Note: the PDK is modified. The flow below ran on ASAP7 with modified .lib files, in which the cells' delays, pin capacitances and power were randomly rescaled. The results are therefore not those of the original ASAP7. The other PDK files (.lef, .gds, wire RC) are unchanged.

**config.mk**
```make
export PLATFORM = asap7
export DESIGN_NAME = frequency_generator
export DESIGN_NICKNAME = d
export VERILOG_FILES = /design/src/rtl/frequency_generator.sv
export SDC_FILE = /design/constraint.sdc
export NUM_CORES = 1
export LEC_CHECK = 0
export BUFFER_PORTS_ARGS = -buffer_cell BUFx2_ASAP7_75t_R
export CORE_ASPECT_RATIO = 0.5
export CORE_MARGIN = 2
export CORE_UTILIZATION = 40
export CORNER = TC
export DETAILED_ROUTE_END_ITERATION = 8
export REMOVE_ABC_BUFFERS = 1
export SYNTH_ARGS = -nofsm -noshare
export SYNTH_HDL_FRONTEND = slang
export SYNTH_SLANG_ARGS = --single-unit
export TC_NLDM_LIB_FILES = /design/modified/asap7sc7p5t_AO_RVT_TT_nldm_211120.lib /design/modified/asap7sc7p5t_INVBUF_RVT_TT_nldm_220122.lib /design/modified/asap7sc7p5t_OA_RVT_TT_nldm_211120.lib /design/modified/asap7sc7p5t_SIMPLE_RVT_TT_nldm_211120.lib /design/modified/asap7sc7p5t_SEQ_RVT_TT_nldm_220123.lib
```
**constraint.sdc**
```tcl
# times in ps, capacitances in fF
create_clock -name clk -period 448 [get_ports clk]
set_input_delay 22.4 -clock clk [delete_from_list [all_inputs] [get_ports clk]]
set_output_delay 22.4 -clock clk [all_outputs]
set_load 0.5 [all_outputs]
```
**src/rtl/frequency_generator.sv**
```systemverilog
// frequency_generator: programmable 50% duty square-wave source with iterative half-period divider
//   clk        in  system clock, rising edge
//   rst        in  asynchronous active-low reset
//   freq_in    in  requested frequency in Hz, 0 stops the output
//   freq_valid in  request strobe, taken when freq_ready is high
//   freq_ready out ready to accept a request (FSM idle)
//   busy       out divider running
//   active     out generator toggling
//   signal_out out registered square wave
module frequency_generator #(
    parameter int CLK_FREQ  = 50_000_000,
    parameter int BIT_SIZE  = 20,
    parameter int CNT_WIDTH = 26
) (
    input  logic                clk,
    input  logic                rst,
    input  logic [BIT_SIZE-1:0] freq_in,
    input  logic                freq_valid,
    output logic                freq_ready,
    output logic                busy,
    output logic                active,
    output logic                signal_out
);
    localparam int IW = $clog2(CNT_WIDTH + 1);
    localparam logic [CNT_WIDTH-1:0] DIVIDEND = CNT_WIDTH'(CLK_FREQ);
    localparam logic [IW-1:0] LAST = IW'(CNT_WIDTH - 1);

    typedef enum logic {IDLE, DIVIDE} state_t;
    state_t state_q, state_d;

    logic [BIT_SIZE:0]   divisor_q, rem_q, rem_d;
    logic [BIT_SIZE+1:0] rem_shift, trial;
    logic [CNT_WIDTH-1:0] dq_q, quo_d, half_new;
    logic [CNT_WIDTH-1:0] pend_q, half_q, cnt_q;
    logic [IW-1:0]       iter_q;
    logic                pend_vld_q, active_q, sig_q;
    logic                accept, start, stop, last_iter, fits, toggle;

    assign accept    = freq_valid & freq_ready;
    assign start     = accept & (freq_in != '0);
    assign stop      = accept & (freq_in == '0);
    assign last_iter = (state_q == DIVIDE) & (iter_q == LAST);
    assign toggle    = active_q & (cnt_q == half_q - CNT_WIDTH'(1));

    always_ff @(posedge clk or negedge rst) begin
        if (!rst) state_q <= IDLE;
        else      state_q <= state_d;
    end

    always_comb begin
        state_d = (state_q == IDLE) ? (start ? DIVIDE : IDLE) : (last_iter ? IDLE : DIVIDE);
    end

    always_comb begin
        busy       = state_q == DIVIDE;
        freq_ready = state_q == IDLE;
    end

    // Restoring step: the sign of (rem*2+bit - divisor) decides the quotient bit.
    // dq_q shifts dividend bits out of its MSB while quotient bits enter its LSB.
    always_comb begin
        rem_shift = {rem_q, dq_q[CNT_WIDTH-1]};
        trial     = rem_shift - {1'b0, divisor_q};
        fits      = ~trial[BIT_SIZE+1];
        rem_d     = fits ? trial[BIT_SIZE:0] : rem_shift[BIT_SIZE:0];
        quo_d     = {dq_q[CNT_WIDTH-2:0], fits};
        half_new  = (quo_d == '0) ? CNT_WIDTH'(1) : quo_d;
    end

    always_ff @(posedge clk or negedge rst) begin
        if (!rst) begin
            divisor_q  <= '0;
            rem_q      <= '0;
            dq_q       <= '0;
            iter_q     <= '0;
            pend_q     <= '0;
            pend_vld_q <= 1'b0;
            half_q     <= '0;
            cnt_q      <= '0;
            active_q   <= 1'b0;
            sig_q      <= 1'b0;
        end else begin
            if (start) begin
                divisor_q <= {freq_in, 1'b0};
                rem_q     <= '0;
                dq_q      <= DIVIDEND;
                iter_q    <= '0;
            end else if (busy) begin
                rem_q  <= rem_d;
                dq_q   <= quo_d;
                iter_q <= iter_q + IW'(1);
            end
            if (stop) begin
                active_q   <= 1'b0;
                sig_q      <= 1'b0;
                cnt_q      <= '0;
                pend_vld_q <= 1'b0;
            end else if (active_q) begin
                cnt_q <= toggle ? '0 : cnt_q + CNT_WIDTH'(1);
                if (toggle) begin
                    sig_q <= ~sig_q;
                    if (pend_vld_q) begin
                        half_q     <= pend_q;
                        pend_vld_q <= 1'b0;
                    end
                end
            end else if (pend_vld_q) begin
                half_q     <= pend_q;
                pend_vld_q <= 1'b0;
                active_q   <= 1'b1;
                cnt_q      <= '0;
                sig_q      <= 1'b0;
            end
            // A freshly divided value overrides any consumption in the same cycle: last value wins.
            if (last_iter) begin
                pend_q     <= half_new;
                pend_vld_q <= 1'b1;
            end
        end
    end

    assign active     = active_q;
    assign signal_out = sig_q;
endmodule
```
**asap7_excerpts/config.mk**
```make
# Some lines of asap7/config.mk
# The design's config.mk overrides what is set with ?=.
export DONT_USE_CELLS          = *x1p*_ASAP7* *xp*_ASAP7*
export DONT_USE_CELLS          += SDF* ICG*
export PLACE_DENSITY ?= 0.60
export MIN_ROUTING_LAYER       ?= M2
export MIN_CLK_ROUTING_LAYER   ?= M4
export MAX_ROUTING_LAYER       ?= M7
```
**asap7_excerpts/tech.lef**
```lef
# Some lines of asap7/lef/asap7_tech_1x_201209.lef
LAYER M2
  TYPE ROUTING ;
  DIRECTION HORIZONTAL ;
  WIDTH 0.018 ;
  PITCH 0.045 0.036 ;
END M2
LAYER M3
  TYPE ROUTING ;
  DIRECTION VERTICAL ;
  PITCH 0.036 ;
  WIDTH 0.018 ;
END M3
LAYER M4
  TYPE ROUTING ;
  DIRECTION HORIZONTAL ;
  PITCH 0.048 ;
  WIDTH 0.024 ;
END M4
LAYER M5
  TYPE ROUTING ;
  DIRECTION VERTICAL ;
  PITCH 0.048 ;
  WIDTH 0.024 ;
END M5
LAYER M6
  TYPE ROUTING ;
  DIRECTION HORIZONTAL ;
  PITCH 0.064 ;
  WIDTH 0.032 ;
END M6
LAYER M7
  TYPE ROUTING ;
  DIRECTION VERTICAL ;
  PITCH 0.064 ;
  WIDTH 0.032 ;
  TYPE ROUTING ;
  DIRECTION VERTICAL ;
END M7
# Some lines of asap7/lef/asap7sc7p5t_28_R_1x_220121a.lef
SITE asap7sc7p5t
  CLASS CORE ;
  SIZE 0.054 BY 0.270 ;
END asap7sc7p5t
```
**asap7_excerpts/setRC.tcl**
```tcl
# Some lines of asap7/setRC.tcl
# Resistance in kohm and capacitance in fF, per um of wire. Final timing uses extracted values instead.
set_layer_rc -layer M2 -resistance 4.62311E-02 -capacitance 1.84542E-01
set_layer_rc -layer M3 -resistance 3.63251E-02 -capacitance 1.53955E-01
set_layer_rc -layer M4 -resistance 2.03083E-02 -capacitance 1.89434E-01
set_layer_rc -layer M5 -resistance 1.93005E-02 -capacitance 1.71593E-01
set_layer_rc -layer M6 -resistance 1.18619E-02 -capacitance 1.76146E-01
set_layer_rc -layer M7 -resistance 1.25311E-02 -capacitance 1.47030E-01
set_wire_rc -signal -resistance 3.23151E-02 -capacitance 1.73323E-01
set_wire_rc -clock -resistance 5.13971E-02 -capacitance 1.44549E-01
```
**asap7_excerpts/modified/cells.lib**
```liberty
/* Modified .lib (not the original ASAP7 values) */
/* Excerpt of the modified library that the flow read. Cells: for some kinds of gate, the type with
   the most total area after synthesis of the first run. It also covers part of the worst setup path
   after synthesis of the first run. Delay tables are given for some arcs of that path, cut to the
   rows and columns near its slews and loads. Of an arc's conditions, only those that set its delay
   on the path are kept. Further tables are examples, with their first few index points only. All
   files have the units and conditions of the first. Everything else is left out. */
/* /design/modified/asap7sc7p5t_AO_RVT_TT_nldm_211120.lib (modified) */
library (asap7sc7p5t_AO_RVT_TT_nldm_211120) {
  delay_model : table_lookup;
  capacitive_load_unit (1,ff);
  leakage_power_unit : "1pW";
  time_unit : "1ps";
  voltage_unit : "1V";
  input_threshold_pct_fall : 50;
  input_threshold_pct_rise : 50;
  nom_voltage : 0.7;
  output_threshold_pct_fall : 50;
  output_threshold_pct_rise : 50;
  slew_lower_threshold_pct_fall : 10;
  slew_lower_threshold_pct_rise : 10;
  slew_upper_threshold_pct_fall : 90;
  slew_upper_threshold_pct_rise : 90;
  lu_table_template (delay_template_7x7_x1) {
    variable_1 : input_net_transition;
    variable_2 : total_output_net_capacitance;
  }
  cell (AOI21x1_ASAP7_75t_R) {
    area : 0.11664;
    leakage_power () {
      value : 69.8275;
    }
    pin (Y) {
      direction : output;
      function : "(!A1 * !B) + (!A2 * !B)";
      timing () {
        related_pin : "A2";
        timing_sense : negative_unate;
        timing_type : combinational;
        cell_rise (delay_template_7x7_x1) {
          index_1 ("10, 20, 40");
          index_2 ("0.36, 0.72");
          values ( \
            "9.28655, 10.5785", \
            "11.3469, 12.8458", \
            "14.2636, 16.0855" \
          );
        }
      }
    }
    pin (A1) {
      direction : input;
      capacitance : 0.778764;
      rise_capacitance : 0.769181;
      fall_capacitance : 0.778764;
    }
    pin (A2) {
      direction : input;
      capacitance : 0.674302;
      rise_capacitance : 0.674302;
      fall_capacitance : 0.673725;
    }
    pin (B) {
      direction : input;
      capacitance : 0.794059;
      rise_capacitance : 0.794059;
      fall_capacitance : 0.79268;
    }
  }
}
/* /design/modified/asap7sc7p5t_INVBUF_RVT_TT_nldm_220122.lib (modified) */
library (asap7sc7p5t_INVBUF_RVT_TT_nldm_211120) {
  lu_table_template (delay_template_7x7_x1) {
    variable_1 : input_net_transition;
    variable_2 : total_output_net_capacitance;
  }
  cell (BUFx2_ASAP7_75t_R) {
    area : 0.0729;
    leakage_power () {
      value : 47.7491;
    }
    pin (Y) {
      direction : output;
      function : "A";
    }
    pin (A) {
      direction : input;
      capacitance : 0.560993;
      rise_capacitance : 0.560993;
      fall_capacitance : 0.560941;
    }
  }
  cell (BUFx3_ASAP7_75t_R) {
    area : 0.08748;
    pin (Y) {
      direction : output;
      function : "A";
      timing () {
        related_pin : "A";
        timing_sense : positive_unate;
        timing_type : combinational;
        cell_fall (delay_template_7x7_x1) {
          index_1 ("10, 20");
          index_2 ("2.88, 5.76, 11.52");
          values ( \
            "22.2117, 26.2695, 33.4759", \
            "26.1753, 30.2106, 37.2342" \
          );
        }
      }
    }
    pin (A) {
      direction : input;
      capacitance : 0.661069;
      rise_capacitance : 0.661069;
      fall_capacitance : 0.661044;
    }
  }
  cell (INVx1_ASAP7_75t_R) {
    area : 0.04374;
    leakage_power () {
      value : 30.6953;
    }
    pin (Y) {
      direction : output;
      function : "!A";
      timing () {
        related_pin : "A";
        timing_sense : negative_unate;
        timing_type : combinational;
        cell_rise (delay_template_7x7_x1) {
          index_1 ("5, 10");
          index_2 ("0.72, 1.44");
          values ( \
            "7.32158, 10.4317", \
            "9.22132, 12.3129" \
          );
        }
      }
    }
    pin (A) {
      direction : input;
      capacitance : 0.477345;
      rise_capacitance : 0.477345;
      fall_capacitance : 0.477128;
    }
  }
}
/* /design/modified/asap7sc7p5t_OA_RVT_TT_nldm_211120.lib (modified) */
library (asap7sc7p5t_OA_RVT_TT_nldm_211120) {
  lu_table_template (delay_template_7x7_x1) {
    variable_1 : input_net_transition;
    variable_2 : total_output_net_capacitance;
  }
  cell (OAI21x1_ASAP7_75t_R) {
    area : 0.11664;
    leakage_power () {
      value : 54.6332;
    }
    pin (Y) {
      direction : output;
      function : "(!A1 * !A2) + (!B)";
      timing () {
        related_pin : "A1";
        timing_sense : negative_unate;
        timing_type : combinational;
        cell_rise (delay_template_7x7_x1) {
          index_1 ("5, 10");
          index_2 ("0.72, 1.44, 2.88");
          values ( \
            "6.92217, 8.83154, 12.6209", \
            "7.93856, 9.86709, 13.6804" \
          );
        }
      }
    }
    pin (A1) {
      direction : input;
      capacitance : 1.05678;
      rise_capacitance : 1.05678;
      fall_capacitance : 1.0422;
    }
    pin (A2) {
      direction : input;
      capacitance : 0.904872;
      rise_capacitance : 0.904872;
      fall_capacitance : 0.904801;
    }
    pin (B) {
      direction : input;
      capacitance : 1.18816;
      rise_capacitance : 1.18612;
      fall_capacitance : 1.18816;
    }
  }
}
/* /design/modified/asap7sc7p5t_SIMPLE_RVT_TT_nldm_211120.lib (modified) */
library (asap7sc7p5t_SIMPLE_RVT_TT_nldm_211120) {
  lu_table_template (delay_template_7x7_x1) {
    variable_1 : input_net_transition;
    variable_2 : total_output_net_capacitance;
  }
  power_lut_template (power_template_7x7_x1) {
    variable_1 : input_transition_time;
    variable_2 : total_output_net_capacitance;
  }
  cell (AND2x2_ASAP7_75t_R) {
    area : 0.08748;
    leakage_power () {
      value : 89.8716;
    }
    pin (Y) {
      direction : output;
      function : "(A * B)";
      timing () {
        related_pin : "B";
        timing_sense : positive_unate;
        timing_type : combinational;
        cell_fall (delay_template_7x7_x1) {
          index_1 ("5, 10, 20");
          index_2 ("1.44, 2.88");
          values ( \
            "13.8755, 16.1345", \
            "15.1095, 17.3809", \
            "17.7919, 20.0486" \
          );
        }
      }
      internal_power () {
        related_pin : "B";
        rise_power (power_template_7x7_x1) {
          index_1 ("5, 10, 20");
          index_2 ("1.44, 2.88, 5.76");
          values ( \
            "0.253891, 0.265385, 0.277154", \
            "0.248987, 0.260355, 0.272394", \
            "0.240153, 0.246751, 0.25725" \
          );
        }
      }
    }
    pin (A) {
      direction : input;
      capacitance : 0.376994;
      rise_capacitance : 0.376994;
      fall_capacitance : 0.36668;
    }
    pin (B) {
      direction : input;
      capacitance : 0.410531;
      rise_capacitance : 0.410299;
      fall_capacitance : 0.410531;
    }
  }
  cell (MAJx2_ASAP7_75t_R) {
    area : 0.13122;
    leakage_power () {
      value : 143.548;
    }
    pin (Y) {
      direction : output;
      function : "(A * B) + (A * C) + (B * C)";
      timing () {
        related_pin : "A";
        timing_sense : positive_unate;
        timing_type : combinational;
        cell_rise (delay_template_7x7_x1) {
          index_1 ("5, 10, 20");
          index_2 ("1.44, 2.88, 5.76");
          values ( \
            "16.1368, 19.0002, 23.8621", \
            "17.2353, 20.093, 24.9546", \
            "19.644, 22.4905, 27.3516" \
          );
        }
      }
    }
    pin (A) {
      direction : input;
      capacitance : 0.53188;
      rise_capacitance : 0.531556;
      fall_capacitance : 0.53188;
    }
    pin (B) {
      direction : input;
      capacitance : 1.00366;
      rise_capacitance : 0.995705;
      fall_capacitance : 1.00366;
    }
    pin (C) {
      direction : input;
      capacitance : 0.853519;
      rise_capacitance : 0.853519;
      fall_capacitance : 0.852778;
    }
  }
  cell (NAND2x1_ASAP7_75t_R) {
    area : 0.08748;
    leakage_power () {
      value : 34.6695;
    }
    pin (Y) {
      direction : output;
      function : "(!A) + (!B)";
      timing () {
        related_pin : "A";
        timing_sense : negative_unate;
        timing_type : combinational;
        cell_rise (delay_template_7x7_x1) {
          index_1 ("5, 10, 20");
          index_2 ("0.72, 1.44");
          values ( \
            "8.82053, 11.3401", \
            "10.2786, 12.8809", \
            "13.3881, 15.9413" \
          );
        }
      }
    }
    pin (A) {
      direction : input;
      capacitance : 0.693128;
      rise_capacitance : 0.693128;
      fall_capacitance : 0.66778;
    }
    pin (B) {
      direction : input;
      capacitance : 0.693232;
      rise_capacitance : 0.69219;
      fall_capacitance : 0.693232;
    }
  }
  cell (NOR2x1_ASAP7_75t_R) {
    area : 0.08748;
    leakage_power () {
      value : 43.4933;
    }
    pin (Y) {
      direction : output;
      function : "(!A * !B)";
      timing () {
        related_pin : "A";
        timing_sense : negative_unate;
        timing_type : combinational;
        cell_rise (delay_template_7x7_x1) {
          index_1 ("5, 10, 20");
          index_2 ("0.72, 1.44, 2.88");
          values ( \
            "6.83716, 8.90402, 12.9758", \
            "7.94484, 10.028, 14.1209", \
            "9.70351, 12.0216, 16.1364" \
          );
        }
      }
    }
    pin (A) {
      direction : input;
      capacitance : 0.881197;
      rise_capacitance : 0.848094;
      fall_capacitance : 0.881197;
    }
    pin (B) {
      direction : input;
      capacitance : 0.895118;
      rise_capacitance : 0.895118;
      fall_capacitance : 0.892945;
    }
  }
  cell (OR3x1_ASAP7_75t_R) {
    area : 0.08748;
    leakage_power () {
      value : 37.5389;
    }
    pin (Y) {
      direction : output;
      function : "(A) + (B) + (C)";
    }
    pin (A) {
      direction : input;
      capacitance : 0.573764;
      rise_capacitance : 0.573764;
      fall_capacitance : 0.57173;
    }
    pin (B) {
      direction : input;
      capacitance : 0.53647;
      rise_capacitance : 0.525491;
      fall_capacitance : 0.53647;
    }
    pin (C) {
      direction : input;
      capacitance : 0.536748;
      rise_capacitance : 0.524744;
      fall_capacitance : 0.536748;
    }
  }
  cell (OR5x1_ASAP7_75t_R) {
    area : 0.11664;
    pin (Y) {
      direction : output;
      function : "(A) + (B) + (C) + (D) + (E)";
      timing () {
        related_pin : "D";
        timing_sense : positive_unate;
        timing_type : combinational;
        cell_fall (delay_template_7x7_x1) {
          index_1 ("5, 10");
          index_2 ("0.72, 1.44, 2.88");
          values ( \
            "30.8367, 33.9559, 38.9818", \
            "31.6199, 34.755, 39.7602" \
          );
        }
      }
    }
    pin (A) {
      direction : input;
      capacitance : 0.501161;
      rise_capacitance : 0.501161;
      fall_capacitance : 0.499838;
    }
    pin (B) {
      direction : input;
      capacitance : 0.455577;
      rise_capacitance : 0.444411;
      fall_capacitance : 0.455577;
    }
    pin (C) {
      direction : input;
      capacitance : 0.453966;
      rise_capacitance : 0.44248;
      fall_capacitance : 0.453966;
    }
    pin (D) {
      direction : input;
      capacitance : 0.454577;
      rise_capacitance : 0.44333;
      fall_capacitance : 0.454577;
    }
    pin (E) {
      direction : input;
      capacitance : 0.490766;
      rise_capacitance : 0.478704;
      fall_capacitance : 0.490766;
    }
  }
  cell (TIEHIx1_ASAP7_75t_R) {
    area : 0.04374;
    leakage_power () {
      value : 0.31566;
    }
    pin (H) {
      direction : output;
      function : "1";
    }
  }
  cell (XNOR2x2_ASAP7_75t_R) {
    area : 0.16038;
    leakage_power () {
      value : 89.8841;
    }
    pin (Y) {
      direction : output;
      function : "(A * B) + (!A * !B)";
      timing () {
        related_pin : "A";
        timing_sense : negative_unate;
        timing_type : combinational;
        when : "!B";
        cell_fall (delay_template_7x7_x1) {
          index_1 ("20, 40");
          index_2 ("1.44, 2.88");
          values ( \
            "35.0707, 38.361", \
            "39.3123, 42.6069" \
          );
        }
      }
      internal_power () {
        related_pin : "B";
        when : "!A";
        rise_power (power_template_7x7_x1) {
          index_1 ("5, 10, 20");
          index_2 ("1.44, 2.88, 5.76");
          values ( \
            "0.440722, 0.447776, 0.454708", \
            "0.437159, 0.44392, 0.450599", \
            "0.431912, 0.438673, 0.445731" \
          );
        }
      }
    }
    pin (A) {
      direction : input;
      capacitance : 0.914296;
      rise_capacitance : 0.910289;
      fall_capacitance : 0.914296;
    }
    pin (B) {
      direction : input;
      capacitance : 0.883927;
      rise_capacitance : 0.883927;
      fall_capacitance : 0.785624;
    }
  }
}
/* /design/modified/asap7sc7p5t_SEQ_RVT_TT_nldm_220123.lib (modified) */
library (asap7sc7p5t_SEQ_RVT_TT_nldm_220123) {
  lu_table_template (delay_template_7x7) {
    variable_1 : input_net_transition;
    variable_2 : total_output_net_capacitance;
  }
  power_lut_template (passive_power_template_7x1) {
    variable_1 : input_transition_time;
  }
  cell (DFFASRHQNx1_ASAP7_75t_R) {
    area : 0.37908;
    leakage_power () {
      value : 135.621;
    }
    pin (QN) {
      direction : output;
      function : "IQN";
      timing () {
        related_pin : "CLK";
        timing_sense : non_unate;
        timing_type : rising_edge;
        cell_rise (delay_template_7x7) {
          index_1 ("5, 10");
          index_2 ("2.88, 5.76");
          values ( \
            "39.001, 47.4652", \
            "40.0382, 48.503" \
          );
        }
      }
    }
    pin (CLK) {
      direction : input;
      capacitance : 0.435125;
      rise_capacitance : 0.435125;
      fall_capacitance : 0.43343;
      internal_power () {
        when : "(!D * !RESETN * !SETN * !QN)";
        rise_power (passive_power_template_7x1) {
          index_1 ("5, 10");
          values ( \
            "0.245653, 0.242979" \
          );
        }
      }
    }
    pin (D) {
      direction : input;
      capacitance : 0.527978;
      rise_capacitance : 0.527978;
      fall_capacitance : 0.52523;
    }
    pin (RESETN) {
      direction : input;
      capacitance : 0.695403;
      rise_capacitance : 0.695403;
      fall_capacitance : 0.693085;
    }
    pin (SETN) {
      direction : input;
      capacitance : 1.01468;
      rise_capacitance : 1.01261;
      fall_capacitance : 1.01468;
    }
    ff (IQN,IQNN) {
      clear : "!SETN";
      clocked_on : "CLK";
      next_state : "!D";
      preset : "!RESETN";
    }
  }
}
```
# results with the modified .lib
Word-level counts from Yosys, hierarchy flattened
Cells that the tools add are included.

Register bits after elaboration: 154.

Add/subtract/negate cells: 4. Eq/ne operators: 5. Mux-type cells: 29. Bitwise gates (word level): 9. Reduce and logical (&&, ||, !) cells: 7.

Operator list (count): 26-bit 2-to-1 mux (10); 21-bit 2-to-1 mux (3); 26-bit by 1-bit adder with 26-bit output, second input constant (1); 26-bit == test (1); 26-bit logical NOT (1); 26-bit by 1-bit subtractor with 26-bit output, second input constant (1); 22-bit by 21-bit subtractor with 22-bit output (1); 20-bit logical NOT (1); 20-bit nonzero test (1); 1-bit 2-to-1 mux (14); 5-bit 2-to-1 mux (2); 5-bit by 1-bit adder with 5-bit output, second input constant (1); 1-bit bitwise AND (5); 5-bit == test, second input constant (1); 4-bit by 1-bit inequality test with 1-bit output, second input constant (1); 1-bit NOT (4); 2-bit AND reduction (2); 3-bit by 1-bit inequality test with 1-bit output, second input constant (1); 3-bit nonzero test (1); 2-bit by 1-bit inequality test with 1-bit output, second input constant (1); 2-bit nonzero test (1).

Logic depth before layout (Yosys ltp)
Gate-level depths: netlist of the first run.

Depth after elaboration: 7. Mapped depth: 14. Gate-level depth less buffers: 12.

Least setup slack after synthesis of the first run
Ideal clock, no wire load.

Kind: flip-flop to flip-flop. Start: register half_q[1]. End: register half_q[22]. Library setup time: 13.1 ps. Arrival: 322.3 ps. Setup slack: 112.7 ps. Stages on the path, launching flop included: 11. Clock period less this slack: 335.3 ps. Path through: DFFASRHQNx1 > AND5x2 > AND4x1 > XNOR2x2 > OR5x1 > OR5x1 > OR5x1 > AND2x2 > OR3x1 > BUFx3 > AOI21x1.

Cells in the longest elaborated chain, start to end: 5.

Ends and longest elaborated chain: start: declaration (RTL line 34) `logic [CNT_WIDTH-1:0] pend_q, half_q, cnt_q;`; start signal: assignment (RTL line 103) `half_q <= pend_q;`; start signal: assignment (RTL line 108) `half_q <= pend_q;`; 26-bit by 1-bit subtractor with 26-bit output (RTL line 43) `assign toggle = active_q & (cnt_q == half_q - CNT_WIDTH'(1));`; 26-bit == test (RTL line 43); 1-bit bitwise AND (RTL line 43); 2-bit by 1-bit inequality test with 1-bit output (no line); 2-bit AND reduction (no line).

No other way between the ends. A chain may end at the register's enable or synchronous reset.

Worst setup path after layout of the first run
Start: register half_q[1]. End: register half_q[18].

Same word-level chain as after synthesis.

Use of the excerpt's cells after synthesis of the first run
Cells by type: DFFASRHQNx1 (count 154, area of all instances 58.378 um2); XNOR2x2 (count 66, area of all instances 10.585 um2); AND2x2 (count 96, area of all instances 8.398 um2); AOI21x1 (count 56, area of all instances 6.532 um2); NAND2x1 (count 74, area of all instances 6.474 um2); BUFx2 (count 71, area of all instances 5.176 um2); OR3x1 (count 49, area of all instances 4.287 um2); OAI21x1 (count 27, area of all instances 3.149 um2); INVx1 (count 53, area of all instances 2.318 um2); NOR2x1 (count 21, area of all instances 1.837 um2); MAJx2 (count 8, area of all instances 1.050 um2); OR5x1 (count 9, area of all instances 1.050 um2); BUFx3 (count 4, area of all instances 0.350 um2); TIEHIx1 (count 1, area of all instances 0.044 um2); types not in the excerpt (24) (count 269, area of all instances 30.268 um2); total (count 958, area of all instances 139.895 um2).

Worst setup path after synthesis of the first run, arc by arc
Ideal clock, no wire load.

Kind: flip-flop to flip-flop. Clock arrival at the launching flip-flop: 0.0 ps.

Arcs: DFFASRHQNx1 (timing arc CLK to QN, edges rise to rise, input transition 0.0 ps, load capacitance 3.97 fF, arc delay 41.2 ps); AND5x2 (timing arc B to Y, edges rise to rise, input transition 29.0 ps, load capacitance 4.52 fF, arc delay 34.8 ps); AND4x1 (timing arc B to Y, edges rise to rise, input transition 21.8 ps, load capacitance 3.09 fF, arc delay 31.9 ps); XNOR2x2 (timing arc A to Y, edges rise to fall, input transition 25.3 ps, load capacitance 0.49 fF, arc delay 34.0 ps); OR5x1 (timing arc E to Y, edges fall to fall, input transition 8.0 ps, load capacitance 0.45 fF, arc delay 30.6 ps); OR5x1 (timing arc D to Y, edges fall to fall, input transition 9.8 ps, load capacitance 0.45 fF, arc delay 30.4 ps); OR5x1 (timing arc D to Y, edges fall to fall, input transition 9.8 ps, load capacitance 1.85 fF, arc delay 36.1 ps); AND2x2 (timing arc B to Y, edges fall to fall, input transition 16.9 ps, load capacitance 2.01 fF, arc delay 17.8 ps); OR3x1 (timing arc C to Y, edges fall to fall, input transition 8.7 ps, load capacitance 2.00 fF, arc delay 23.9 ps); BUFx3 (timing arc A to Y, edges fall to fall, input transition 14.1 ps, load capacitance 6.74 fF, arc delay 29.1 ps); AOI21x1 (timing arc A2 to Y, edges fall to rise, input transition 21.2 ps, load capacitance 0.53 fF, arc delay 12.2 ps).

Arrival: 322.3 ps. Data required time: 434.9 ps. Setup slack: 112.7 ps.

# results with the modified .lib
==> results.sh, run 1 <==
export IMPL_status="complete, but fails checks"
export IMPL_violations="slew limit"
export IMPL_crit_fanout=31
export IMPL_post_route_min_period_ps=388
export IMPL_antenna_left=0
export IMPL_netlist_area_um2=140
export IMPL_wl_per_cell_um=2.06
export IMPL_synth_comb_area_leader="simple AND/OR/NAND/NOR gates"
export IMPL_ys_ff_latch=154
export IMPL_ys_seq_area_share_pct=41.7
export IMPL_setup_ws_ps=60.4
export IMPL_numClockSinks=154
export IMPL_drt_m2_wl_um=1130
export IMPL_insertion_delay_ps=90
export IMPL_arrival_ps=467
export IMPL_path_cells="AND5x2 -> AND4x1 -> XNOR2x2 -> OR5x1 -> OR5x1 -> OR5x1 -> AND2x2 -> NOR3x1 -> AND2x2 -> AOI21x1"
export IMPL_post_route_period_util_pct=86.5
export IMPL_reg2reg_slack_ps=60
export IMPL_port_buffers=26
export IMPL_holdWs_ps=1.60
export IMPL_cp_num_buf_inv=0
export IMPL_nFillCells=1670
export IMPL_rows=48
export IMPL_synthCells=958
export IMPL_reg2reg_from="half_q[1]"
export IMPL_die_x_um=30.4
export IMPL_path_class="reg2reg"
export IMPL_initial_core_util_pct=41.0
export IMPL_tightest_slew_ps=345
export IMPL_drc=0
export IMPL_overflow=0
export IMPL_rsz0062_at_grt="false"
export IMPL_hpwlAfterDp_um=1850
export IMPL_finalClockSkew_ps=10.4
export IMPL_syn_avg_cell_area_um2=0.146
export IMPL_synth_fa_ha_area_share_pct=0.896
export IMPL_seq_area_um2=58.4
export IMPL_critPathLaunchType="flop"
export IMPL_synthSimpleGateAreaFrac_pct=23.6
export IMPL_track_usage_pct=6.03
export IMPL_vias_per_cell=7.17
export IMPL_synthXorXnorAreaFrac_pct=9.17
export IMPL_synth_compound_area_share_pct=18.9
export IMPL_critPathRequiredTime_ps=527
export IMPL_dieHeight_um=17.2
export IMPL_power_internal_mw=1.75
export IMPL_place_inst=1189
export IMPL_finalNonFillerCells=1272
export IMPL_synthArstFlopShare_pct=100
export IMPL_drv_slew=49
export IMPL_dp_slack_ps=71.2
export IMPL_cts_tree="done"
export IMPL_setup_viol=0
export IMPL_path_delay_family="simple AND/OR/NAND/NOR gates"
export IMPL_clockPowerShare_pct=21.0
export IMPL_cpPeakStageDelay_ps=57
export IMPL_leakage_nw=54.8
export IMPL_cts_root_buf="BUFx8"
export IMPL_diodes=0
export IMPL_slew_headroom_pct=-7.83
export IMPL_hold_path_class="in2async"
export IMPL_final_core_util_pct=46.2
export IMPL_htreeDepth=4
export IMPL_vias=9121
export IMPL_first_pass_iters=4
export IMPL_core_area_um2=342
export IMPL_first_global_vias=8299
export IMPL_p_sw_uw=833
export IMPL_m4_wirelength_um=140
export IMPL_clockBufferDepth=2
export IMPL_num_io_pins=27
export IMPL_cts_buffers=17
export IMPL_grt_max_degree=132
export IMPL_powerDensity_nw_per_um2=16300
export IMPL_crit_start="half_q[1]"
export IMPL_end_kind="flop"
export IMPL_grt_first_pass_wirelength_um=4210
export IMPL_fmax_mhz=2580
export IMPL_postCtsSetupBuffers=0
export IMPL_fin_nets=1162
export IMPL_place_congestion=0.547
export IMPL_multi_input_area_um2=73.6
export IMPL_vdd_ir_drop_max_mv=5.83
export IMPL_clkTransAtPathRegs_ps=15
export IMPL_max_cap_viol_count=0
export IMPL_totalWireLength_um=2620
export IMPL_power_total_mw=2.58
export IMPL_syn2layout_area_growth_pct=12.9
export IMPL_p_sw_share_pct=32.3
export IMPL_path_common_cell="OR5x1"
export IMPL_yosysUniqueCellTypes=38
export IMPL_dieArea_um2=524
export IMPL_dr_first_iter_drc_count=288
export IMPL_hold_viol_final=0
export IMPL_power_share_combinational_pct=51.5
export IMPL_synthFlopType="DFFASRHQNx1"
export IMPL_wl_m3_um=1280
export IMPL_critical_path_slowest_cell="NOR3x1"
export IMPL_seq_power_share_pct=27.6
export IMPL_drive_above_1_share_pct=30.5
export IMPL_synth_warnings=1
==> worst reg2reg max path: stages (launching register included) <==
cell,delay [ps]
DFFASRHQNx1,46
AND5x2,37
AND4x1,34
XNOR2x2,35
OR5x1,31
OR5x1,31
OR5x1,40
AND2x2,20
NOR3x1,57
AND2x2,37
AOI21x1,8
==> repair_timing <==
action,CTS,global route
gates resized for setup,0,0
endpoints found under the hold margin,50,5
hold buffers,50,1
==> sequential cells by signal, summed over array words and instances (netlist names), 5 cells and up <==
signal,count
cnt_q,26
half_q,26
divisor_q,20
iter_q,5
dq_q,26
pend_q,26
rem_q,21
==> placed cells by master (no fill, tap or decap), types with 3 or more instances in the layout <==
cell type    instances
AO21x1              70
AO31x2               3
MAJx2                8
TIEHIx1            154
OAI22x1             16
OA31x2               4
OA21x2              13
OR3x1               49
NOR3x1               4
OR5x1                9
INVx4                3
AOI211x1             9
OA211x2             16
AND5x1              11
AO22x1               3
BUFx2               76
AND4x1              18
DFFASRHQNx1        154
XOR2x2              14
NOR2x1              21
AOI21x1             56
OAI21x1             27
AO221x1              4
BUFx3                4
AND2x2              96
OR4x1               12
INVx5                4
OR2x2               17
NAND2x1             74
AND3x1              45
BUFx16f             16
INVx1               57
XNOR2x2             66
==> Yosys cell counts (4+ instances only) <==
| master | n | area (um2) |
|---|---|---|
| AND2x2 | 96 | 8.40 |
| AND3x1 | 45 | 3.94 |
| AND4x1 | 18 | 1.84 |
| AND5x1 | 11 | 1.28 |
| AO21x1 | 70 | 6.12 |
| AO221x1 | 4 | 0.583 |
| AOI211x1 | 9 | 1.57 |
| AOI21x1 | 56 | 6.53 |
| BUFx2 | 71 | 5.18 |
| BUFx3 | 4 | 0.350 |
| DFFASRHQNx1 | 154 | 58.4 |
| INVx1 | 53 | 2.32 |
| MAJx2 | 8 | 1.05 |
| NAND2x1 | 74 | 6.47 |
| NOR2x1 | 21 | 1.84 |
| NOR3x1 | 4 | 0.642 |
| OA211x2 | 16 | 1.87 |
| OA21x2 | 13 | 1.33 |
| OA31x2 | 4 | 0.875 |
| OAI21x1 | 27 | 3.15 |
| OAI22x1 | 16 | 2.33 |
| OR2x2 | 17 | 1.49 |
| OR3x1 | 49 | 4.29 |
| OR4x1 | 12 | 1.22 |
| OR5x1 | 9 | 1.05 |
| XNOR2x2 | 66 | 10.6 |
| XOR2x2 | 14 | 2.25 |
==> per-stage QoR <==
| step | cell area [um2] | setup TNS [ps] |
|---|---|---|
| floorplan | 141 | -160 |
| global placement | 147 | 0 |
| detailed placement | 147 | 0 |
| CTS | 158 | 0 |
| global route | 158 | 0 |
| finish | 158 | 0 |
==> power groups by stage <==
stage	combinational, mW	clock, mW	sequential [mW]
2_1_floorplan	1.18	0	0.697
3_3_place_gp	1.30	0	0.717
3_5_place_dp	1.30	0	0.719
4_1_cts	1.33	0.547	0.712
5_1_grt	1.39	0.562	0.725
6_report	1.33	0.541	0.711
==> cell families (layout without fill, tap and decap cells) <==
kind of cell,after synthesis,in the layout
AOI/OAI and AO/OA,227,227
xor gates and xnor gates,80,80
adders and majority gates,9,9
buffers and inverters,128,168
DFF,154,154
other,1,154
and+or+nand+nor,359,359
==> worst paths after layout <==
path	cells past startpoint	endpoint
setup / recovery	10	half_q[18]
hold / removal	4	cnt_q[3]
setup reg to reg	10	half_q[18]
hold reg to reg	1	dq_q[2]
max in group asynchronous	4	rem_q[9]
min in group clk	4	divisor_q[14]
==> cell type report <==
cell class | instances | share of cell area [%]
multi-input cells | 675 | 46.6
flip-flops and latches | 154 | 37.0
clock buffers | 19 | 3.60
tie cells | 154 | 4.27
repair buffers | 83 | 4.02
clock inverters | 13 | 0.813
well taps | 121 | 2.23
inverters | 53 | 1.47
==> per-layer routing <==
metal / share of wire (%) / vias to the layer above / track usage [%]
M1: - / 3488 / -
M2: 43 / 5270 / 14.5
M3: 49 / 317 / 11.5
M4: 5.3 / 46 / 1.64
M5: 3.0 / 0 / 1.69
M6: 0 / 0 / 0
M7: 0 / - / 0
(Power assumes the default switching activity.)
==> run 2: changes to the inputs <==
--- a/config.mk
+++ b/config.mk
@@ -5,12 +5,14 @@
 export SDC_FILE = /design/constraint.sdc
 export NUM_CORES = 1
 export LEC_CHECK = 0
+export ABC_AREA = 1
 export BUFFER_PORTS_ARGS = -buffer_cell BUFx2_ASAP7_75t_R
 export CORE_ASPECT_RATIO = 0.5
 export CORE_MARGIN = 2
 export CORE_UTILIZATION = 40
 export CORNER = TC
 export DETAILED_ROUTE_END_ITERATION = 8
+export MAX_ROUTING_LAYER = M5
 export REMOVE_ABC_BUFFERS = 1
 export SYNTH_ARGS = -nofsm -noshare
 export SYNTH_HDL_FRONTEND = slang
# results with the modified .lib
==> run 2 against run 1 <==
  * Critical endpoint is now half_q[6]
  * Worst setup slack improved by 47 ps
  * Highest routed layer unchanged
  * Combinational power increased by 6%
  * The run now ends clean
  * Critical path depth increased by 3
==> results.sh, run 2 <==
export IMPL_status="finished clean"
export IMPL_htreeDepth=4
export IMPL_netlist_area_um2=158
export IMPL_max_cap_viol_count=0
export IMPL_seq_power_share_pct=23.0
export IMPL_ff2ff_path_depth=13
export IMPL_initial_core_util_pct=41.0
export IMPL_first_pass_iters=4
export IMPL_core_area_um2=387
export IMPL_post_route_min_period_ps=341
export IMPL_diodes=0
export IMPL_yosysTopAreaCellShare_pct=36.9
export IMPL_critPathRequiredTime_ps=521
export IMPL_cts_tree="done"
export IMPL_fin_nets=1433
export IMPL_dr_first_iter_drc_count=281
export IMPL_power_internal_mw=1.61
export IMPL_grt_max_degree=75
export IMPL_worstReg2RegEnd="half_q[6]"
export IMPL_fin_area_um2=177
export IMPL_dp_slack_ps=112
export IMPL_num_io_pins=27
export IMPL_die_x_um=32.1
export IMPL_synthArstFlopShare_pct=100
export IMPL_antenna_left=0
export IMPL_drv_slew=0
export IMPL_ys_seq_area_share_pct=36.9
export IMPL_reg2reg_slack_ps=107
export IMPL_vdd_ir_drop_max_mv=4.83
export IMPL_dieArea_um2=581
export IMPL_reg2reg_from="half_q[1]"
export IMPL_track_usage_pct=7.61
export IMPL_syn2layout_area_growth_pct=11.7
export IMPL_hold_path_class="in2async"
export IMPL_synthFlopType="DFFASRHQNx1"
export IMPL_wl_per_cell_um=1.75
export IMPL_place_congestion=0.605
export IMPL_insertion_delay_ps=92
export IMPL_fmax_mhz=2930
export IMPL_finalClockSkew_ps=11.2
export IMPL_port_buffers=26
export IMPL_yosysTopAreaCell="DFFASRHQNx1"
export IMPL_syn_avg_cell_area_um2=0.127
export IMPL_postCtsSetupBuffers=0
export IMPL_p_sw_uw=946
export IMPL_power_share_combinational_pct=55.0
export IMPL_cts_buffers=17
export IMPL_leakage_nw=59.9
export IMPL_critPathLaunchType="flop"
export IMPL_finalSetupTns_ps=0
export IMPL_vias=9830
export IMPL_crit_fanout=26
export IMPL_final_common_cell="NOR2x1"
export IMPL_yosysMostFrequentCell="NOR2x1"
export IMPL_synth_warnings=1
export IMPL_setup_ws_ps=107
export IMPL_p_sw_share_pct=36.9
export IMPL_hpwlAfterDp_um=2010
export IMPL_end_kind="flop"
export IMPL_hold_viol_final=0
export IMPL_setup_viol=0
export IMPL_dieHeight_um=18.1
export IMPL_arrival_ps=414
export IMPL_synthCells=1248
export IMPL_ys_ff_latch=154
export IMPL_clkTransAtPathRegs_ps=16
export IMPL_powerDensity_nw_per_um2=14500
export IMPL_path_class="reg2reg"
export IMPL_drc=0
export IMPL_totalWireLength_um=2710
export IMPL_place_area_um2=163
export IMPL_yosysUniqueCellTypes=36
export IMPL_drive_above_1_share_pct=20.0
export IMPL_mostFrequentLayoutCells="222 x NOR2x1, 184 x INVx1, 154 x DFFASRHQNx1, 154 x TIEHIx1, 106 x NAND2x1"
export IMPL_rsz0062_at_grt="false"
export IMPL_numClockSinks=154
export IMPL_synth_area_leaders="DFFASRHQNx1 37%, NOR2x1 12%, OAI21x1 6.1%, NAND2x1 5.9%, INVx1 5.1%"
export IMPL_overflow=0
export IMPL_vias_per_cell=6.34
export IMPL_synth_common_cells="222 x NOR2x1, 185 x INVx1, 154 x DFFASRHQNx1"
export IMPL_post_route_period_util_pct=76.1
export IMPL_rows=51
export IMPL_clockPowerShare_pct=22.1
export IMPL_grt_first_pass_wirelength_um=4500
export IMPL_first_global_vias=9419
export IMPL_clockBufferDepth=2
export IMPL_cts_root_buf="BUFx8"
export IMPL_tightest_slew_ps=301
export IMPL_slew_headroom_pct=5.95
run 2: changes by cell type after synthesis, sizes merged, moves of 37 or more:
cell / before / now
NOR2: 21 / 224
OR3: 49 / 12
OAI21: 27 / 83
XNOR2: 66 / 24
AND2: 96 / 40
INV: 53 / 187
run 2: layout make-up:
class | count | area (um2)
clock buffers | 18 | 5.51
clock inverters | 14 | 3.53
fillers | 1966 | 210
inverters | 187 | 8.22
multi-input cells | 797 | 83.5
flip-flops and latches | 154 | 58.4
well taps | 128 | 3.73
tie cells | 154 | 6.74
repair buffers | 98 | 7.29
run 2: worst max-delay path by stage:
| stage | start | to | slack, ps | cells after the start |
|---|---|---|---|---|
| after floorplan | busy | iter_q[2] | 39 | 3 |
| after global placement | half_q[1] | half_q[1] | 115 | 13 |
| after detailed placement | half_q[1] | half_q[2] | 112 | 13 |
| after CTS | half_q[1] | half_q[14] | 105 | 13 |
| after global routing | rem_q[0] | rem_q[18] | 87 | 16 |
| final | half_q[1] | half_q[6] | 107 | 13 |
run 2: what timing repair did:
action,4_1_cts,5_1_grt
hold endpoints to repair,46,0
hold buffers,64,0
gates resized for setup,0,0
run 2: metrics by stage:
| stage | power (mW) | hold slack, ps | std cells | util [%] |
|---|---|---|---|---|
| global route | 2.67 | 2.52 | 1550 | 45.8 |
| finish | 2.56 | 0.244 | 1550 | 45.8 |
| detailed placement | 1.96 | 33.1 | 1454 | 42.2 |
| floorplan | 1.82 | 9.70 | 1292 | - |
| global placement | 1.95 | 32.5 | 1454 | 42.2 |
| CTS | 2.58 | 11.0 | 1550 | 45.8 |
run 2: power groups by stage:
stage / Sequential [mW] / Clock, mW / Combinational [mW]
after floorplan: 0.579 / 0 / 1.24
final: 0.588 / 0.565 / 1.41
after global routing: 0.598 / 0.586 / 1.49
after detailed placement: 0.596 / 0 / 1.36
after CTS: 0.590 / 0.571 / 1.42
after global placement: 0.594 / 0 / 1.35
run 2: cell families (layout without fill, tap and decap cells):
logic type	after synthesis	after routing	synth area share, %
compound gates	263	263	17.9
flops	154	154	36.9
simple gates	461	461	27.5
fa+ha+maj	4	4	0.377
buf+inv	296	317	10.4
xor+xnor	69	69	7.00
other cells	1	154	0.0276
run 2: layer usage:
metal / global-route usage (%) / up-vias / wire length (um)
M1: - / 4013 / -
M2: 13.4 / 5505 / 1160
M3: 12.2 / 270 / 1370
M4: 1.39 / 42 / 129
M5: 1.31 / 0 / 58
M6: - / 0 / 0
M7: - / - / 0
run 2: critical path, cell delays in order (launching register included):
cell and delay (ps):
DFFASRHQNx1 45, NAND2x2 20, NOR2x2 17, NAND2x2 24, NOR2x2 16, XOR2x2 32
INVx1 10, OAI21x1 6, NOR3x1 10, NAND2x1 14, NOR3x1 11, OAI21x1 71
NOR2x1 22, NOR2x1 10
==> run 3: changes to the inputs <==
==> constraint.sdc (replaced) <==
# times in ps, capacitances in fF
create_clock -name clk -period 280 [get_ports clk]
set_input_delay 14 -clock clk [delete_from_list [all_inputs] [get_ports clk]]
set_output_delay 14 -clock clk [all_outputs]
set_load 0.5 [all_outputs]
# results with the modified .lib
==> run 3 against run 2 <==
  * The flow now finishes with violations (hold timing)
  * First-iteration DRC count down 3.9%
  * Die area unchanged
  * Global-route usage hardly changed
  * Register-to-register slack worse by 100 ps
  * Combinational power up 74%
  * Total power up 68%
  * Critical endpoint is now cnt_q[8]
  * Largest cell class unchanged
  * Largest power group unchanged
==> results.sh, run 3 (synthesis results as in run 2) <==
export IMPL_status="complete, but fails checks"
export IMPL_violations="hold timing"
export IMPL_cts_root_buf="BUFx8"
export IMPL_cts_tree="done"
export IMPL_setup_viol=0
export IMPL_drc=0
export IMPL_vias=10084
export IMPL_arrival_ps=351
export IMPL_die_x_um=32.1
export IMPL_rsz0062_at_grt="true"
export IMPL_diodes=0
export IMPL_nFillCells=1987
export IMPL_seq_power_share_pct=21.8
export IMPL_p_sw_share_pct=36.6
export IMPL_vdd_ir_drop_max_mv=9.18
export IMPL_seq_area_um2=58.4
export IMPL_port_buffers=26
export IMPL_drt_m2_wl_um=1140
export IMPL_first_global_vias=9541
export IMPL_numClockSinks=154
export IMPL_crit_fanout=6
export IMPL_rows=51
export IMPL_cts_buffers=17
export IMPL_grt_max_degree=65
export IMPL_dr_first_iter_drc_count=270
export IMPL_max_cap_viol_count=0
export IMPL_dieHeight_um=18.1
export IMPL_finalSetupTns_ps=0
export IMPL_wl_per_cell_um=1.72
export IMPL_hold_path_class="in2async"
export IMPL_fmax_mhz=3610
export IMPL_final_common_cell="NOR2x1"
export IMPL_critPathLaunchType="flop"
export IMPL_slew_headroom_pct=55.2
export IMPL_power_share_combinational_pct=57.3
export IMPL_path_class="reg2reg"
export IMPL_drv_slew=0
export IMPL_final_core_util_pct=47.2
export IMPL_track_usage_pct=7.58
export IMPL_holdWs_ps=-0.431
export IMPL_clkTransAtPathRegs_ps=15
export IMPL_hpwlAfterDp_um=2020
export IMPL_m4_wirelength_um=125
export IMPL_totalWireLength_um=2740
export IMPL_place_congestion=0.599
export IMPL_hold_viol_final=1
export IMPL_initial_core_util_pct=41.0
export IMPL_dieArea_um2=581
export IMPL_overflow=0
export IMPL_fin_nets=1472
export IMPL_leakage_nw=64.3
export IMPL_post_route_min_period_ps=277
export IMPL_grt_first_pass_wirelength_um=4500
export IMPL_syn2layout_area_growth_pct=15.3
export IMPL_insertion_delay_ps=90
export IMPL_power_internal_mw=2.73
export IMPL_finalClockSkew_ps=9.19
export IMPL_mostFrequentLayoutCells="219 x NOR2x1, 178 x INVx1, 154 x DFFASRHQNx1, 154 x TIEHIx1, 101 x NAND2x1"
export IMPL_vias_per_cell=6.35
export IMPL_clockBufferDepth=2
export IMPL_powerDensity_nw_per_um2=23500
export IMPL_clockPowerShare_pct=20.9
export IMPL_p_sw_mw=1.57
export IMPL_wl_m3_um=1430
export IMPL_first_pass_iters=4
export IMPL_critPathRequiredTime_ps=354
export IMPL_core_area_um2=387
export IMPL_antenna_left=0
export IMPL_end_kind="flop"
export IMPL_num_io_pins=27
export IMPL_tightest_slew_ps=143
export IMPL_drive_above_1_share_pct=23.3
export IMPL_post_route_period_util_pct=99.1
export IMPL_multi_input_area_um2=84.3
export IMPL_htreeDepth=4
-- run 3: final timing paths --
check                                endpoint  cells past startpoint  slack (ps)        start
worst max register to register       cnt_q[8]                     12           3    half_q[2]
worst min-delay path               half_q[25]                      4        -0.4          rst
min in group clk                divisor_q[16]                      5           6  freq_in[15]
max in group asynchronous            cnt_q[5]                      4         217          rst
worst max-delay path                 cnt_q[8]                     12           3    half_q[2]
worst min register to register     signal_out                      1          33   signal_out
-- run 3: area by class of cell --
class	count	share of cell area [%]
clock buffer	18	3.00
sequential	154	32.0
multi-input combinational	797	46.2
timing repair buffer	137	6.67
clock inverter	14	1.86
tap	128	2.04
inverter	187	4.61
tie	154	3.69
-- run 3: per-stage QoR --
step	worst slack [ps]	area (um2)	power (mW)	hold slack, ps	cells
after floorplan	-129	157	2.91	1.30	1292
after global placement	-2.42	167	3.17	32.4	1484
after detailed placement	-5.53	167	3.19	33.4	1484
after CTS	0.0527	181	4.18	2.06	1581
after global routing	-9.73	183	4.48	2.17	1589
final	2.63	183	4.30	-0.431	1589
-- run 3: repair_timing --
item                                    4_1_cts  5_1_grt
pin swaps                                     1       18
hold buffers                                 64        0
endpoints found under the setup margin       30       76
gates resized for setup                       5       36
gates cloned                                  0        4
hold endpoints to repair                     50        0
setup buffers                                 1        5
-- run 3: power by group through the flow --
stage               Clock [mW]  Sequential (mW)  Combinational, mW
floorplan                    0            0.926               1.99
global placement             0            0.944               2.22
detailed placement           0            0.947               2.24
CTS                      0.912            0.938               2.33
global route             0.935            0.952               2.59
finish                   0.900            0.937               2.46
-- run 3: layer usage --
layer  share of wire, %  vias to the layer above  global-route usage [%]
M1                    -                     4091                       -
M2                   41                     5673                    13.2
M3                   52                      282                    12.3
M4                  4.6                       38                    1.32
M5                  1.9                        0                    1.25
M6                    0                        0                       -
M7                    0                        -                       -
-- run 3: critical path: stages (launching register included) --
cell and delay [ps]:
DFFASRHQNx1 39, NAND2x2 15, NOR2x2 15, NAND2x2 22
NOR3x1 21, NAND3x1 22, XOR2x2 30, OAI21x1 8
NOR2x1 11, AOI21x1 15, OAI21x1 18, BUFx4f 33
NOR2x1 8
